**src/rtl/xgmii_pkg.sv**
```systemverilog
// Shared constants, types and character-mapping helpers for the 64b/66b
// receive decoder.
package xgmii_pkg;

   // Sync headers
   localparam logic [1:0] HDR_DATA = 2'b01;
   localparam logic [1:0] HDR_CTRL = 2'b10;

   // Control block types (byte 0 of a control block)
   localparam logic [7:0] BT_C8    = 8'h1E;
   localparam logic [7:0] BT_C4_O4 = 8'h2D;
   localparam logic [7:0] BT_C4_S4 = 8'h33;
   localparam logic [7:0] BT_O0_S4 = 8'h66;
   localparam logic [7:0] BT_O0_O4 = 8'h55;
   localparam logic [7:0] BT_S0    = 8'h78;
   localparam logic [7:0] BT_O0_C4 = 8'h4B;
   localparam logic [7:0] BT_T0    = 8'h87;
   localparam logic [7:0] BT_T1    = 8'h99;
   localparam logic [7:0] BT_T2    = 8'hAA;
   localparam logic [7:0] BT_T3    = 8'hB4;
   localparam logic [7:0] BT_T4    = 8'hCC;
   localparam logic [7:0] BT_T5    = 8'hD2;
   localparam logic [7:0] BT_T6    = 8'hE1;
   localparam logic [7:0] BT_T7    = 8'hFF;

   // XGMII characters
   localparam logic [7:0] XGMII_IDLE  = 8'h07;
   localparam logic [7:0] XGMII_START = 8'hFB;
   localparam logic [7:0] XGMII_TERM  = 8'hFD;
   localparam logic [7:0] XGMII_ERROR = 8'hFE;
   localparam logic [7:0] XGMII_SEQ   = 8'h9C;
   localparam logic [7:0] XGMII_SIG   = 8'h5C;

   // 7-bit control codes and 4-bit O-codes
   localparam logic [6:0] CODE_IDLE  = 7'h00;
   localparam logic [6:0] CODE_ERROR = 7'h1E;
   localparam logic [3:0] O_SEQ      = 4'h0;

   // Whole-beat words
   localparam logic [31:0] IDLE_WORD  = 32'h0707_0707;
   localparam logic [31:0] ERROR_WORD = 32'hFEFE_FEFE;
   localparam logic [31:0] LF_WORD    = 32'h0100_009C;
   localparam logic [3:0]  LF_CTRL    = 4'b0001;
   localparam logic [3:0]  ALL_CTRL   = 4'hF;

   typedef enum logic {
      WAIT_A,
      WAIT_B
   } rx_state_e;

   // Returns {err, character} for a 7-bit control code.
   function automatic logic [8:0] decode_ctrl(input logic [6:0] code);
      case (code)
         CODE_IDLE:  return {1'b0, XGMII_IDLE};
         CODE_ERROR: return {1'b0, XGMII_ERROR};
         default:    return {1'b1, XGMII_ERROR};
      endcase
   endfunction

   function automatic logic [7:0] decode_o(input logic [3:0] ocode);
      return (ocode == O_SEQ) ? XGMII_SEQ : XGMII_SIG;
   endfunction

endpackage

```
**src/rtl/xgmii_block_decode.sv**
```systemverilog
// Combinational 64b/66b block decoder: header + 64-bit block to eight XGMII
// lanes with per-lane control flags and a block-level error flag.
module xgmii_block_decode
   import xgmii_pkg::*;
(
   input  logic [1:0]  hdr_i,
   input  logic [63:0] block_i,
   output logic [63:0] rxd_o,
   output logic [7:0]  rxc_o,
   output logic        err_o
);

   logic [7:0][7:0] code_chr;
   logic [7:0]      code_err;
   logic [7:0][7:0] lane;
   logic [63:0]     blk_sh;
   logic [7:0]      o0_chr;
   logic [7:0]      o4_chr;
   logic            t_hit;
   logic [2:0]      t_pos;

   // Control code i always sits at bit 8+7i, whatever the block type.
   for (genvar i = 0; i < 8; i++) begin : g_code
      assign {code_err[i], code_chr[i]} = decode_ctrl(block_i[8+7*i +: 7]);
   end

   // Terminate blocks carry data lane j in block byte j+1.
   assign blk_sh = block_i >> 8;
   assign o0_chr = decode_o(block_i[35:32]);
   assign o4_chr = decode_o(block_i[39:36]);

   always_comb begin
      // NOTE: every always_comb output gets a default first so no path can infer a latch.
      t_hit = 1'b1;
      t_pos = 3'd0;
      case (block_i[7:0])
         BT_T0:   t_pos = 3'd0;
         BT_T1:   t_pos = 3'd1;
         BT_T2:   t_pos = 3'd2;
         BT_T3:   t_pos = 3'd3;
         BT_T4:   t_pos = 3'd4;
         BT_T5:   t_pos = 3'd5;
         BT_T6:   t_pos = 3'd6;
         BT_T7:   t_pos = 3'd7;
         default: t_hit = 1'b0;
      endcase
   end

   always_comb begin
      lane  = {8{XGMII_ERROR}};
      rxc_o = 8'hFF;
      err_o = 1'b0;
      if (hdr_i == HDR_DATA) begin
         lane  = block_i;
         rxc_o = 8'h00;
      end else if (hdr_i != HDR_CTRL) begin
         err_o = 1'b1;
      end else if (t_hit) begin
         for (int j = 0; j < 8; j++) begin
            if (j < int'(t_pos))       lane[j] = blk_sh[8*j +: 8];
            else if (j == int'(t_pos)) lane[j] = XGMII_TERM;
            else                       lane[j] = code_chr[j];
         end
         rxc_o = 8'hFF << t_pos;
         err_o = |(code_err & (8'hFE << t_pos));
      end else begin
         case (block_i[7:0])
            BT_C8: begin
               lane  = code_chr;
               err_o = |code_err;
            end
            BT_C4_O4: begin
               lane[3:0] = code_chr[3:0];
               lane[4]   = o4_chr;
               lane[7:5] = block_i[63:40];
               rxc_o     = 8'h1F;
               err_o     = |code_err[3:0];
            end
            BT_C4_S4: begin
               lane[3:0] = code_chr[3:0];
               lane[4]   = XGMII_START;
               lane[7:5] = block_i[63:40];
               rxc_o     = 8'h1F;
               err_o     = |code_err[3:0];
            end
            BT_O0_S4: begin
               lane[0]   = o0_chr;
               lane[3:1] = block_i[31:8];
               lane[4]   = XGMII_START;
               lane[7:5] = block_i[63:40];
               rxc_o     = 8'h11;
            end
            BT_O0_O4: begin
               lane[0]   = o0_chr;
               lane[3:1] = block_i[31:8];
               lane[4]   = o4_chr;
               lane[7:5] = block_i[63:40];
               rxc_o     = 8'h11;
            end
            BT_S0: begin
               lane[0]   = XGMII_START;
               lane[7:1] = block_i[63:8];
               rxc_o     = 8'h01;
            end
            BT_O0_C4: begin
               lane[0]   = o0_chr;
               lane[3:1] = block_i[31:8];
               lane[7:4] = code_chr[7:4];
               rxc_o     = 8'hF1;
               err_o     = |code_err[7:4];
            end
            default: err_o = 1'b1;
         endcase
      end
   end

   assign rxd_o = lane;

endmodule

```
**src/rtl/xgmii_rx_decoder.sv**
```systemverilog
// 64b/66b receive decoder: reassembles two-beat blocks, decodes them and
// streams 32-bit XGMII rxd/rxc with alignment and block-lock handling.
module xgmii_rx_decoder
   import xgmii_pkg::*;
#(
   parameter int DATA_WIDTH = 32,
   parameter int CTRL_WIDTH = 4,
   parameter int HDR_WIDTH  = 2
) (
   input  logic                  i_clk,
   input  logic                  i_reset_n,
   input  logic [DATA_WIDTH-1:0] i_rx_data,
   input  logic [HDR_WIDTH-1:0]  i_rx_hdr,
   input  logic                  i_rx_valid,
   input  logic                  i_rx_hdr_valid,
   input  logic                  i_block_lock,
   output logic [DATA_WIDTH-1:0] o_xgmii_rxd,
   output logic [CTRL_WIDTH-1:0] o_xgmii_rxc,
   output logic                  o_xgmii_valid,
   output logic                  o_decoding_err
);

   rx_state_e               state_q;
   logic [DATA_WIDTH-1:0]   a_data_q;
   logic [HDR_WIDTH-1:0]    a_hdr_q;
   logic [DATA_WIDTH-1:0]   upper_d_q;
   logic [CTRL_WIDTH-1:0]   upper_c_q;
   logic [DATA_WIDTH-1:0]   rxd_q;
   logic [CTRL_WIDTH-1:0]   rxc_q;
   logic                    valid_q;
   logic                    err_q;

   logic [2*DATA_WIDTH-1:0] dec_rxd;
   logic [2*CTRL_WIDTH-1:0] dec_rxc;
   logic                    dec_err;

   // The block is decoded in the cycle its B beat arrives.
   xgmii_block_decode u_block_decode (
      .hdr_i   (a_hdr_q),
      .block_i ({i_rx_data, a_data_q}),
      .rxd_o   (dec_rxd),
      .rxc_o   (dec_rxc),
      .err_o   (dec_err)
   );

   always_ff @(posedge i_clk or negedge i_reset_n) begin
      if (!i_reset_n) begin
         state_q   <= WAIT_A;
         a_data_q  <= '0;
         a_hdr_q   <= '0;
         upper_d_q <= IDLE_WORD;
         upper_c_q <= ALL_CTRL;
         rxd_q     <= IDLE_WORD;
         rxc_q     <= ALL_CTRL;
         valid_q   <= 1'b0;
         err_q     <= 1'b0;
      end else begin
         // NOTE: non-blocking assignments keep every register sampling pre-edge values.
         valid_q <= i_rx_valid;
         err_q   <= 1'b0;
         if (!i_block_lock) begin
            state_q   <= WAIT_A;
            upper_d_q <= IDLE_WORD;
            upper_c_q <= ALL_CTRL;
            if (i_rx_valid) begin
               rxd_q <= LF_WORD;
               rxc_q <= LF_CTRL;
            end
         end else if (i_rx_valid) begin
            case (state_q)
               WAIT_A: begin
                  if (i_rx_hdr_valid) begin
                     a_data_q <= i_rx_data;
                     a_hdr_q  <= i_rx_hdr;
                     rxd_q    <= upper_d_q;
                     rxc_q    <= upper_c_q;
                     state_q  <= WAIT_B;
                  end else begin
                     rxd_q     <= ERROR_WORD;
                     rxc_q     <= ALL_CTRL;
                     err_q     <= 1'b1;
                     upper_d_q <= IDLE_WORD;
                     upper_c_q <= ALL_CTRL;
                  end
               end
               WAIT_B: begin
                  if (i_rx_hdr_valid) begin
                     // A second A beat restarts the block; the old A is lost.
                     a_data_q  <= i_rx_data;
                     a_hdr_q   <= i_rx_hdr;
                     rxd_q     <= ERROR_WORD;
                     rxc_q     <= ALL_CTRL;
                     err_q     <= 1'b1;
                     upper_d_q <= IDLE_WORD;
                     upper_c_q <= ALL_CTRL;
                  end else begin
                     rxd_q     <= dec_rxd[DATA_WIDTH-1:0];
                     rxc_q     <= dec_rxc[CTRL_WIDTH-1:0];
                     err_q     <= dec_err;
                     upper_d_q <= dec_rxd[2*DATA_WIDTH-1:DATA_WIDTH];
                     upper_c_q <= dec_rxc[2*CTRL_WIDTH-1:CTRL_WIDTH];
                     state_q   <= WAIT_A;
                  end
               end
               default: state_q <= WAIT_A;
            endcase
         end
      end
   end

   assign o_xgmii_rxd    = rxd_q;
   assign o_xgmii_rxc    = rxc_q;
   assign o_xgmii_valid  = valid_q;
   assign o_decoding_err = err_q;

endmodule

```
**config.mk**
```make
export PLATFORM = ihp-sg13g2
export DESIGN_NAME = xgmii_rx_decoder
export DESIGN_NICKNAME = d
export VERILOG_FILES = /design/src/rtl/xgmii_pkg.sv /design/src/rtl/xgmii_block_decode.sv /design/src/rtl/xgmii_rx_decoder.sv
export SDC_FILE = /design/constraint.sdc
export NUM_CORES = 1
export LEC_CHECK = 0
export ABC_AREA = 1
export BUFFER_PORTS_ARGS = -buffer_cell sg13g2_buf_2
export CAP_MARGIN = 20
export CORE_ASPECT_RATIO = 1.25
export CORE_MARGIN = 35
export CORE_UTILIZATION = 40
export CTS_BUF_LIST = sg13g2_buf_8
export DETAILED_ROUTE_END_ITERATION = 6
export PLACE_DENSITY = 0.72
export RECOVER_POWER = 50
export REMOVE_ABC_BUFFERS = 1
export SLEW_MARGIN = 20
export SYNTH_ARGS = -nofsm -noshare
export SYNTH_HDL_FRONTEND = slang
export SYNTH_SLANG_ARGS = --single-unit
```
**constraint.sdc**
```tcl
create_clock -name i_clk -period 1.5 [get_ports i_clk]
set_input_delay 0.075 -clock i_clk [delete_from_list [all_inputs] [get_ports i_clk]]
set_output_delay 0.075 -clock i_clk [all_outputs]
set_load 0.005 [all_outputs]
```
**ihp-sg13g2_excerpts/config.mk**
```make
# Some lines of ihp-sg13g2/config.mk
# A value set with ?= is a default, which the design's own settings replace.
export DONT_USE_CELLS += \
sg13g2_lgcp_1 \
sg13g2_sighold \
sg13g2_slgcp_1 \
sg13g2_dfrbp_2
export CORE_MARGIN ?= 17.5
export PLACE_DENSITY ?= 0.65
export MIN_ROUTING_LAYER    ?= Metal2
export MAX_ROUTING_LAYER    ?= Metal5
```
**ihp-sg13g2_excerpts/tech.lef**
```lef
# Some lines of ihp-sg13g2/lef/sg13g2_tech.lef
LAYER Metal2
  TYPE ROUTING ;
  DIRECTION VERTICAL ;
  PITCH 0.48 ;
  WIDTH 0.20 ;
END Metal2
LAYER Metal3
  TYPE ROUTING ;
  DIRECTION HORIZONTAL ;
  PITCH 0.42 ;
  WIDTH 0.20 ;
END Metal3
LAYER Metal4
  TYPE ROUTING ;
  DIRECTION VERTICAL ;
  PITCH 0.48 ;
  WIDTH 0.20 ;
END Metal4
LAYER Metal5
  TYPE ROUTING ;
  DIRECTION HORIZONTAL ;
  PITCH 0.42 ;
  WIDTH 0.20 ;
END Metal5
# Some lines of ihp-sg13g2/lef/sg13g2_stdcell.lef
SITE CoreSite
  CLASS CORE ;
  SIZE 0.48 BY 3.78 ;
END CoreSite
```
**ihp-sg13g2_excerpts/setRC.tcl**
```tcl
# Some lines of ihp-sg13g2/setRC.tcl
# Resistance in kohm and capacitance in pF, per um of wire. Final timing uses extracted values instead.
set_layer_rc -layer Metal2 -resistance 2.53519E-03 -capacitance 1.69121E-04
set_layer_rc -layer Metal3 -resistance 1.54329E-03 -capacitance 1.82832E-04
set_layer_rc -layer Metal4 -resistance 6.31424E-04 -capacitance 1.66454E-04
set_layer_rc -layer Metal5 -resistance 6.84051E-04 -capacitance 8.57431E-05
set_wire_rc -signal -resistance 2.07259E-03 -capacitance 1.73072E-04
set_wire_rc -clock -resistance 2.48603E-03 -capacitance 1.44812E-04
```
**ihp-sg13g2_excerpts/cells.lib**
```liberty
/* Excerpt of the cell library that the flow read, with its values unchanged. It holds, for a
   selection of cell families, the type with the most instances after synthesis (run 1). Some cells
   of the worst setup path after synthesis (run 1) are included. Some of that path's arcs have their
   delay table, with only the index points near the path's slews and loads. Everything else is left
   out. */
/* ihp-sg13g2/lib/sg13g2_stdcell_typ_1p20V_25C.lib */
library (sg13g2_stdcell_typ_1p20V_25C) {
  delay_model : table_lookup;
  capacitive_load_unit (1,pf);
  leakage_power_unit : "1pW";
  time_unit : "1ns";
  voltage_unit : "1V";
  nom_temperature : 25;
  nom_voltage : 1.2;
  operating_conditions (sg13g2_stdcell_typ_1p20V_25C) {
    process : 1;
    temperature : 25;
    voltage : 1.2;
  }
  lu_table_template (TIMING_DELAY_7x7ds1) {
    variable_1 : input_net_transition;
    variable_2 : total_output_net_capacitance;
  }
  cell (sg13g2_a21oi_1) {
    area : 9.072;
    cell_leakage_power : 114.477;
    pin (Y) {
      direction : "output";
      function : "!((A1*A2)+B1)";
    }
    pin (A1) {
      direction : "input";
      capacitance : 0.00301392;
    }
    pin (A2) {
      direction : "input";
      capacitance : 0.00304949;
    }
    pin (B1) {
      direction : "input";
      capacitance : 0.00287829;
    }
  }
  cell (sg13g2_buf_4) {
    area : 14.5152;
    pin (X) {
      direction : "output";
      function : "A";
      timing () {
        related_pin : "A";
        timing_sense : positive_unate;
        timing_type : combinational;
        cell_rise (TIMING_DELAY_7x7ds1) {
          index_1 ("0.0186, 0.0966");
          index_2 ("0.001, 0.0936");
          values ( \
            "0.0708627, 0.146472", \
            "0.112562, 0.189354" \
          );
        }
      }
    }
    pin (A) {
      direction : "input";
      capacitance : 0.00370215;
    }
  }
  cell (sg13g2_dfrbpq_1) {
    area : 48.9888;
    cell_leakage_power : 510.516;
    pin (Q) {
      direction : "output";
      function : "IQ";
      timing () {
        related_pin : "CLK";
        timing_sense : non_unate;
        timing_type : rising_edge;
        cell_fall (TIMING_DELAY_7x7ds1) {
          index_1 ("0.0186, 0.0966");
          index_2 ("0.001, 0.0234, 0.039");
          values ( \
            "0.154285, 0.209118, 0.243731", \
            "0.191894, 0.246853, 0.281603" \
          );
        }
      }
    }
    pin (CLK) {
      direction : "input";
      capacitance : 0.00276968;
    }
    pin (D) {
      direction : "input";
      capacitance : 0.00141962;
    }
    pin (RESET_B) {
      direction : "input";
      capacitance : 0.00508666;
    }
    ff (IQ,IQN) {
      clear : "RESET_B'";
      clocked_on : "CLK";
      next_state : "D";
    }
  }
  cell (sg13g2_inv_1) {
    area : 5.4432;
    cell_leakage_power : 63.0032;
    pin (Y) {
      direction : "output";
      function : "!(A)";
    }
    pin (A) {
      direction : "input";
      capacitance : 0.00286745;
    }
  }
  cell (sg13g2_inv_8) {
    area : 18.144;
    pin (Y) {
      direction : "output";
      function : "!(A)";
      timing () {
        related_pin : "A";
        timing_sense : negative_unate;
        timing_type : combinational;
        cell_rise (TIMING_DELAY_7x7ds1) {
          index_1 ("0.0186, 0.0966");
          index_2 ("0.001, 0.1872");
          values ( \
            "0.0163317, 0.0846279", \
            "0.0300496, 0.127015" \
          );
        }
      }
    }
    pin (A) {
      direction : "input";
      capacitance : 0.0224507;
    }
  }
  cell (sg13g2_nand2_1) {
    area : 7.2576;
    cell_leakage_power : 81.2456;
    pin (Y) {
      direction : "output";
      function : "!(A*B)";
    }
    pin (A) {
      direction : "input";
      capacitance : 0.00288593;
    }
    pin (B) {
      direction : "input";
      capacitance : 0.00297812;
    }
  }
  cell (sg13g2_nand3_1) {
    area : 9.072;
    pin (Y) {
      direction : "output";
      function : "!(A*B*C)";
      timing () {
        related_pin : "A";
        timing_sense : negative_unate;
        timing_type : combinational;
        cell_fall (TIMING_DELAY_7x7ds1) {
          index_1 ("0.0186, 0.0966");
          index_2 ("0.001, 0.0234");
          values ( \
            "0.0439296, 0.180243", \
            "0.0694206, 0.217081" \
          );
        }
      }
    }
    pin (A) {
      direction : "input";
      capacitance : 0.00287977;
    }
    pin (B) {
      direction : "input";
      capacitance : 0.00300949;
    }
    pin (C) {
      direction : "input";
      capacitance : 0.00297917;
    }
  }
  cell (sg13g2_nor2_2) {
    area : 10.8864;
    pin (Y) {
      direction : "output";
      function : "!(A+B)";
      timing () {
        related_pin : "A";
        timing_sense : negative_unate;
        timing_type : combinational;
        cell_fall (TIMING_DELAY_7x7ds1) {
          index_1 ("0.0186, 0.0966");
          index_2 ("0.001, 0.0234, 0.039");
          values ( \
            "0.0236448, 0.0508169, 0.0683908", \
            "0.0488899, 0.091966, 0.11369" \
          );
        }
      }
    }
    pin (A) {
      direction : "input";
      capacitance : 0.00580332;
    }
    pin (B) {
      direction : "input";
      capacitance : 0.00560432;
    }
  }
  cell (sg13g2_o21ai_1) {
    area : 9.072;
    cell_leakage_power : 126.64;
    pin (Y) {
      direction : "output";
      function : "!((A1+A2)*B1)";
      timing () {
        related_pin : "A2";
        timing_sense : negative_unate;
        timing_type : combinational;
        cell_rise (TIMING_DELAY_7x7ds1) {
          index_1 ("0.0186, 0.0966, 0.174");
          index_2 ("0.001, 0.0234");
          values ( \
            "0.0584838, 0.216364", \
            "0.0878974, 0.251992", \
            "0.108542, 0.286795" \
          );
        }
      }
    }
    pin (A1) {
      direction : "input";
      capacitance : 0.00337155;
    }
    pin (A2) {
      direction : "input";
      capacitance : 0.0033406;
    }
    pin (B1) {
      direction : "input";
      capacitance : 0.00320963;
    }
  }
}
```
==> The excerpt's cells in the synthesized netlist (run 1) <==
{ "synth_cells_by_type": {"columns": ["cell", "n", "total_area_um2"], "rows": [
  ["nand2_1", 231, 1676.5],
  ["o21ai_1", 181, 1642.0],
  ["inv_1", 148, 805.6],
  ["a21oi_1", 123, 1115.9],
  ["dfrbpq_1", 109, 5339.8],
  ["nand3_1", 40, 362.9],
  ["nor2_2", 9, 98.0],
  ["buf_4", 6, 87.1],
  ["inv_8", 1, 18.1],
  ["types not in the excerpt (22)", 252, 2343.6],
  ["all cells", 1100, 13489.5]
]} }

==> Worst setup path after synthesis (run 1), arc by arc <==
Ideal clock, no wire load.
{ "synth_path_start": {"path_kind": "reg-to-reg", "launch_clock_arrival_ns": 0.0000} }
{ "synth_arcs": {"columns": ["cell", "pins", "edges", "in_slew_ns", "load_cap_pF", "cell_delay_ns", "out_arrival_ns"], "rows": [
  ["dfrbpq_1", "CLK->Q", "rise->fall", 0.0000, 0.0084, 0.1635, 0.1635],
  ["buf_8", "A->X", "fall->fall", 0.0358, 0.0176, 0.0771, 0.2406],
  ["nand2_1", "B->Y", "fall->rise", 0.0228, 0.0080, 0.0482, 0.2887],
  ["nor2_2", "A->Y", "rise->fall", 0.0464, 0.0083, 0.0434, 0.3321],
  ["nand2_2", "B->Y", "fall->rise", 0.0293, 0.0242, 0.0625, 0.3946],
  ["nand2_2", "B->Y", "rise->fall", 0.0634, 0.0195, 0.0905, 0.4851],
  ["nor3_2", "C->Y", "fall->rise", 0.0733, 0.0039, 0.0758, 0.5609],
  ["buf_4", "A->X", "rise->rise", 0.0694, 0.0333, 0.1246, 0.6855],
  ["nand4_1", "A->Y", "rise->fall", 0.0514, 0.0036, 0.0888, 0.7743],
  ["buf_4", "A->X", "fall->fall", 0.0847, 0.0510, 0.1293, 0.9036],
  ["inv_8", "A->Y", "fall->rise", 0.0542, 0.0319, 0.0361, 0.9398],
  ["buf_8", "A->X", "rise->rise", 0.0299, 0.0363, 0.0752, 1.0149],
  ["o21ai_1", "B1->Y", "rise->fall", 0.0319, 0.0026, 0.0410, 1.0559],
  ["buf_2", "A->X", "fall->fall", 0.0414, 0.0158, 0.0916, 1.1475],
  ["o21ai_1", "A2->Y", "fall->rise", 0.0377, 0.0029, 0.0793, 1.2268],
  ["nand3_1", "A->Y", "rise->fall", 0.0684, 0.0031, 0.0738, 1.3006],
  ["o21ai_1", "B1->Y", "fall->rise", 0.0592, 0.0014, 0.0402, 1.3408]
]} }
{ "synth_path_end": {"arrival_ns": 1.3408, "required_ns": 1.3699, "path_slack_ns": 0.0291} }

==> flow_metrics.env, run 1 <==
export IMPL_status="finished with violations"
export IMPL_violations="max-fanout violations, negative setup slack"
export IMPL_syn_inst=1100
export IMPL_clk_latency_ps=240
export IMPL_synth_simple_area_share_pct=26.42
export IMPL_min_period_ps=1639
export IMPL_dp_slack_ps=-122.5
export IMPL_avgSynthCellArea_um2=12.26
export IMPL_drc=0
export IMPL_antenna_found_initial=0
export IMPL_cp_arrival_ps=1760
export IMPL_dr_pass1_iters=5
export IMPL_place_area_um2=15150
export IMPL_ys_warnings_count=1
export IMPL_regArea_um2=5354
export IMPL_routabilityCongestion=0.5957
export IMPL_vdd_drop_max_mv=7.009
export IMPL_critPathKind="reg2reg"
export IMPL_cp_cell_sequence="inv_4 > nand2_2 > nor2_2 > nand2_2 > nand2_2 > buf_1 > nor2b_2 > nand3_1 > nor2b_2 > buf_1 > buf_1 > o21ai_1 > nand2_1 > nand2_2 > nand2_2 > nand2_2 > nand2_2 > nand2_2 > a21oi_2"
export IMPL_start_util_pct=41.02
export IMPL_synth_comb_area_leader="simple AND/OR/NAND/NOR gates"
export IMPL_grt_max_degree=17
export IMPL_drv_slew=0
export IMPL_path_max_fanout=5
export IMPL_skew_ps=4.341
export IMPL_critical_path_top_delay_family="simple AND/OR/NAND/NOR gates"
export IMPL_cp_start_kind="register"
export IMPL_worst_hold_path_type="in2reg"
export IMPL_synth_compound_area_share_pct=22.83
export IMPL_required_ps=1620
export IMPL_routed_top_layer="Metal5"
export IMPL_clk_pin_slew_ps=40
export IMPL_synth_seq_area_share_pct=39.58
export IMPL_cp_end_kind="register"
export IMPL_die_w_um=234.3
export IMPL_metal3_length_mm=16.70
export IMPL_grt_overflow=0
export IMPL_dpl_hpwl_mm=32.61
export IMPL_vias=8918
export IMPL_grt_pass1_vias=8207
export IMPL_wl_metal2_mm=18.78
export IMPL_total_power_mw=7.357
export IMPL_leakage_nw=1104
export IMPL_setup_violations_final=57
export IMPL_grt_pass1_wl_mm=58.41
export IMPL_netlist_area_leader_share_pct=39.58
export IMPL_routed_wl_mm=40.42
export IMPL_yosysUniqueCellTypes=31
export IMPL_cts_tree="built"
export IMPL_synth_area_leaders="dfrbpq_1 40%, nand2_1 12%, o21ai_1 12%"
export IMPL_tightestPinTransition_ps=298.6
export IMPL_relSlewSlack_pct=88.09
export IMPL_drtAntennaViolNets=0
export IMPL_multiInputGateArea_um2=7105
export IMPL_die_h_um=275.3
export IMPL_crit_slowest_cell="dfrbpq_2"
export IMPL_cts_buffers=17
export IMPL_num_rows=53
export IMPL_yosysTopAreaCell="dfrbpq_1"
export IMPL_core_area_um2=32890
export IMPL_synth_seq_cells=109
export IMPL_nNetsFinal=1396
export IMPL_rsz0062_at_grt="yes"
export IMPL_nFillCells=1996
export IMPL_dr_wl_metal4_mm=4.713
export IMPL_crit_buf_inv=4
export IMPL_cts_max_level=4
export IMPL_drt_iter0_drc=810
export IMPL_layout_drive_gt1_share_pct=20.99
export IMPL_drv_fanout=1
export IMPL_route_detailed_wl_per_inst_um=29.77
export IMPL_synth_xor_area_share_pct=0
export IMPL_areaGrowthSynthToFinish_pct=22.03
export IMPL_powerDensity_nw_per_um2=446.9
export IMPL_clock_sinks=109
export IMPL_finalCritPeriodShare_pct=109.3
export IMPL_synthesis_area_um2=13490
export IMPL_synthMuxAreaShare_pct=0.1345
export IMPL_cts_buffer_depth=2
export IMPL_via_per_inst=6.567
export IMPL_grtUsageTotal_pct=7.973
export IMPL_worst_path_most_repeated_cell="nand2_2"
export IMPL_hold_viol_final=0
export IMPL_n_antenna_cell=0
export IMPL_num_io_pins=77
export IMPL_io_buffers=76
export IMPL_die_area_um2=64500
export IMPL_stdcell_area_um2=16460
export IMPL_layout_setup_ws_ps=-138.9
export IMPL_max_freq_mhz=610.2
export IMPL_cap_viol_max_count=0
export IMPL_slowest_delay_ps=230
export IMPL_cts_root_buffer="buf_8"
export IMPL_nWellTaps=0
where the power goes:
group	internal, mW	total (mW)	switching, mW
combinational	0.517	1.43	0.911
sequential	4.23	4.38	0.153
clock	0.833	1.55	0.714
total	5.58	7.36	1.78
worst reg2reg max path: stages (launching register included):
cell and delay [ps]:
dfrbpq_2 230, inv_4 40, nand2_2 40, nor2_2 50
nand2_2 50, nand2_2 70, buf_1 90, nor2b_2 70
nand3_1 170, nor2b_2 130, buf_1 110, buf_1 70
o21ai_1 60, nand2_1 60, nand2_2 50, nand2_2 40
nand2_2 50, nand2_2 40, nand2_2 70, a21oi_2 60
stage by stage:
stage	setup TNS [ps]	util, %	instances	hold slack [ps]
detailed placement	-2468	46.08	1304	257.7
finish	-2784	50.06	1358	40.80
global route	-7541	50.06	1358	12.05
CTS	-247.3	48.36	1341	20.54
floorplan	-67940	-	1034	107.2
global placement	-538.2	46.08	1304	254.3
cells by family after synthesis:
kind of cell / count (synthesis)
mux: 1
compound gates: 331
simple gates: 442
flops: 109
buf+inv: 217
repair_timing:
| action | 4_1_cts | 5_1_grt |
|---|---|---|
| endpoints found under the setup margin | 67 | 72 |
| hold buffers | 1 | 0 |
| pin swaps | 16 | 41 |
| hold endpoints to repair | 1 | 0 |
| gates resized for setup | 45 | 95 |
| setup buffers | 16 | 23 |
cell usage after synthesis, drive strengths merged:
library cell / number
a21o: 8
a21oi: 124
a221oi: 3
a22oi: 15
and2: 1
and3: 5
buf: 66
dfrbpq: 109
inv: 151
mux2: 1
nand2: 239
nand2b: 25
nand3: 40
nand3b: 1
nand4: 9
nor2: 85
nor2b: 9
nor3: 16
nor4: 11
o21ai: 181
or2: 1
path summary, 6_finish.rpt:
kind | startpoint | to | slack (ps) | cells after the start
min in group asynchronous | i_reset_n | o_xgmii_valid | 130 | 1
hold reg to reg | upper_d_q[6] | upper_d_q[6] | 290 | 2
setup reg to reg | a_data_q[2] | o_xgmii_rxd[8] | -140 | 19
setup / recovery | a_data_q[2] | o_xgmii_rxd[8] | -140 | 19
hold / removal | i_rx_hdr[1] | a_hdr_q[1] | 40 | 2
max in group asynchronous | i_reset_n | upper_d_q[29] | 700 | 4
layout make-up:
class | instances | area share, %
multi-input cells | 774 | 43.16
flip-flops and latches | 109 | 32.52
repair buffers | 304 | 16.53
inverters | 151 | 5.246
clock buffers | 17 | 2.436
clock inverters | 3 | 0.09920
layout by cell type (no fill, tap or decap), types with 15 or more instances in the layout:
cell      Yosys  final
a21oi_2       1     27
buf_8         7     32
dfrbpq_1    109    101
o21ai_1     181    181
nor2_2        9     28
a21oi_1     123     97
buf_1        46    179
nand2_1     231    185
nand3_1      40     40
nand2b_1     25     21
inv_1       148    143
nor2_1       76     57
nand2_2       8     54
buf_2         7    103
a22oi_1      15     15
layer usage:
metal   GRT usage [%]  vias up
Metal1              -     4200
Metal2          19.92     4091
Metal3          11.98      602
Metal4         0.8206       25
Metal5              0        -
registers in the layout, summed over array words and instances (netlist names):
| signal | flops |
|---|---|
| o_xgmii_rxd | 32 |
| a_data_q | 32 |
| o_xgmii_valid | 1 |
| upper_c_q | 4 |
| o_xgmii_rxc | 4 |
| upper_d_q | 32 |
| o_decoding_err | 1 |
| state_q | 1 |
| a_hdr_q | 2 |
Note: power is estimated with default switching activity, not from simulation.
==> run 2, diff against run 1 <==
--- a/config.mk
+++ b/config.mk
@@ -14,5 +14,5 @@
 export CTS_BUF_LIST = sg13g2_buf_8
 export DETAILED_ROUTE_END_ITERATION = 6
-export PLACE_DENSITY = 0.72
+export PLACE_DENSITY = 0.7
 export RECOVER_POWER = 50
 export REMOVE_ABC_BUFFERS = 1
==> constraint.sdc (replaced) <==
create_clock -name i_clk -period 2.1 [get_ports i_clk]
set_input_delay 0.315 -clock i_clk [delete_from_list [all_inputs] [get_ports i_clk]]
set_output_delay 0.315 -clock i_clk [all_outputs]
set_load 0.005 [all_outputs]
==> flow_metrics.env, run 2 (synthesized netlist as in run 1, its figures left out) <==
export IMPL_status="finished with violations"
export IMPL_violations="max-fanout violations"
export IMPL_setup_violations_final=0
export IMPL_cp_arrival_ps=1990
export IMPL_num_rows=53
export IMPL_routabilityCongestion=0.5650
export IMPL_grtUsageTotal_pct=7.830
export IMPL_min_period_ps=1879
export IMPL_hold_viol_final=0
export IMPL_switching_share_pct=23.83
export IMPL_regArea_um2=5340
export IMPL_routed_wl_mm=38.69
export IMPL_drc=0
export IMPL_tightestPinTransition_ps=360.5
export IMPL_final_core_util_pct=44.41
export IMPL_rsz0062_at_grt="no"
export IMPL_stdcell_area_um2=14600
export IMPL_reg2reg_from="a_data_q[4]"
export IMPL_die_area_um2=64500
export IMPL_routed_top_layer="Metal5"
export IMPL_n_antenna_cell=0
export IMPL_leakage_nw=1181
export IMPL_powerDensity_nw_per_um2=347.0
export IMPL_layout_drive_gt1_share_pct=7.253
export IMPL_final_cell_mix="231 x nand2_1, 181 x o21ai_1, 151 x inv_1, 126 x buf_1, 123 x a21oi_1"
export IMPL_wl_metal2_mm=18.26
export IMPL_grt_max_degree=17
export IMPL_route_detailed_wl_per_inst_um=31.53
export IMPL_p_comb_share_pct=16.1
export IMPL_place_area_um2=14250
export IMPL_cts_buffers=17
export IMPL_multiInputGateArea_um2=6662
export IMPL_hold_buffers=0
export IMPL_finalCritPeriodShare_pct=89.47
export IMPL_grt_overflow=0
export IMPL_cell_internal_pwr_mw=3.859
export IMPL_vdd_drop_max_mv=11.02
export IMPL_clock_sinks=109
export IMPL_clk_latency_ps=240
export IMPL_grt_pass1_wl_mm=56.99
export IMPL_pwr_share_seq_pct=61.6
export IMPL_metal3_length_mm=16.46
export IMPL_nWellTaps=0
export IMPL_worst_hold_path_type="in2reg"
export IMPL_cp_cell_sequence="nor2_1 > nand2b_1 > nand2b_1 > nand2_1 > nor3_2 > buf_1 > nand2_1 > a21oi_1 > o21ai_1 > a21oi_1 > o21ai_1 > o21ai_1"
export IMPL_via_per_inst=6.721
export IMPL_relSlewSlack_pct=85.62
export IMPL_cp_start_kind="register"
export IMPL_skew_ps=6.750
export IMPL_antenna_found_initial=0
export IMPL_crit_slowest_cell="dfrbpq_1"
export IMPL_required_ps=2210
export IMPL_start_util_pct=41.02
export IMPL_worst_path_most_repeated_cell="o21ai_1"
export IMPL_vias=8247
export IMPL_total_power_mw=5.068
export IMPL_areaGrowthSynthToFinish_pct=8.258
export IMPL_cp_end_kind="register"
export IMPL_nFillCells=2130
export IMPL_grt_pass1_vias=7745
export IMPL_crit_buf_inv=1
export IMPL_layout_commonest_cell="nand2_1"
export IMPL_io_buffers=76
export IMPL_dpl_hpwl_mm=31.84
export IMPL_drtAntennaViolNets=0
export IMPL_whs_ps=250.8
export IMPL_cts_root_buffer="buf_8"
export IMPL_cts_buffer_depth=2
export IMPL_critPathKind="reg2reg"
export IMPL_dr_wl_metal4_mm=3.869
export IMPL_num_io_pins=77
export IMPL_drv_fanout=1
export IMPL_cp_startpoint="a_data_q[4]"
export IMPL_dr_pass1_iters=5
export IMPL_path_max_fanout=8
export IMPL_min_from="i_rx_hdr[0]"
export IMPL_cts_max_level=4
export IMPL_clk_pin_slew_ps=40
export IMPL_pwr_share_clk_pct=22.3
export IMPL_slowest_delay_ps=240
export IMPL_die_w_um=234.3
export IMPL_ctsResizeCount=0
export IMPL_drv_slew=0
export IMPL_nNetsFinal=1265
export IMPL_die_h_um=275.3
export IMPL_drt_iter0_drc=659
export IMPL_critical_path_top_delay_family="simple AND/OR/NAND/NOR gates"
export IMPL_cap_viol_max_count=0
export IMPL_cts_setup_buffers=0
export IMPL_p_sw_mw=1.208
export IMPL_core_area_um2=32890
export IMPL_cts_tree="built"
export IMPL_max_freq_mhz=532.2
-- run 2: power by group through the flow --
| stage | Combinational (mW) | Sequential [mW] | Clock [mW] |
|---|---|---|---|
| 4_1_cts | 0.824 | 3.12 | 1.14 |
| 3_5_place_dp | 0.818 | 3.15 | 0 |
| 5_1_grt | 0.910 | 3.14 | 1.21 |
| 2_1_floorplan | 0.450 | 3.12 | 0 |
| 3_3_place_gp | 0.813 | 3.15 | 0 |
| 6_report | 0.815 | 3.12 | 1.13 |
-- run 2: worst register-to-register path: cells and delay by family, from the launching register on --
| kind | cells | stage delay [ps] |
|---|---|---|
| AOI/OAI and AO/OA | 5 | 470 |
| buffers and inverters | 1 | 240 |
| DFF | 1 | 240 |
| and+or+nand+nor | 6 | 800 |
-- run 2: final cells by class --
class                      instances  area share (%)
inverter                         151           5.740
sequential                       109           36.56
timing repair buffer             173           9.219
clock inverter                     3          0.1118
clock buffer                      17           2.746
multi-input combinational        774           45.62
-- run 2: final timing paths --
| kind | end | slack [ps] | cells past startpoint |
|---|---|---|---|
| max reg2reg | o_xgmii_rxd[23] | 220 | 12 |
| min in group asynchronous | o_xgmii_valid | 610 | 2 |
| max | o_xgmii_rxd[23] | 220 | 12 |
| min | a_hdr_q[0] | 250 | 3 |
| max in group asynchronous | a_data_q[27] | 980 | 4 |
| min reg2reg | o_xgmii_rxd[15] | 290 | 2 |
-- run 2: routing by layer --
| metal | GRT usage (%) | vias up |
|---|---|---|
| Metal5 | 0 | - |
| Metal4 | 0.8009 | 13 |
| Metal3 | 11.89 | 513 |
| Metal2 | 19.41 | 3787 |
| Metal1 | - | 3934 |
-- run 2: metrics by stage --
stage / setup WS (ps) / std cells / setup TNS [ps]
after global placement: 337.2 / 1207 / 0
final: 221.1 / 1227 / 0
after global routing: 77.07 / 1227 / 0
after floorplan: -504.1 / 1034 / -15040
after detailed placement: 304.6 / 1207 / 0
after CTS: 284.7 / 1227 / 0
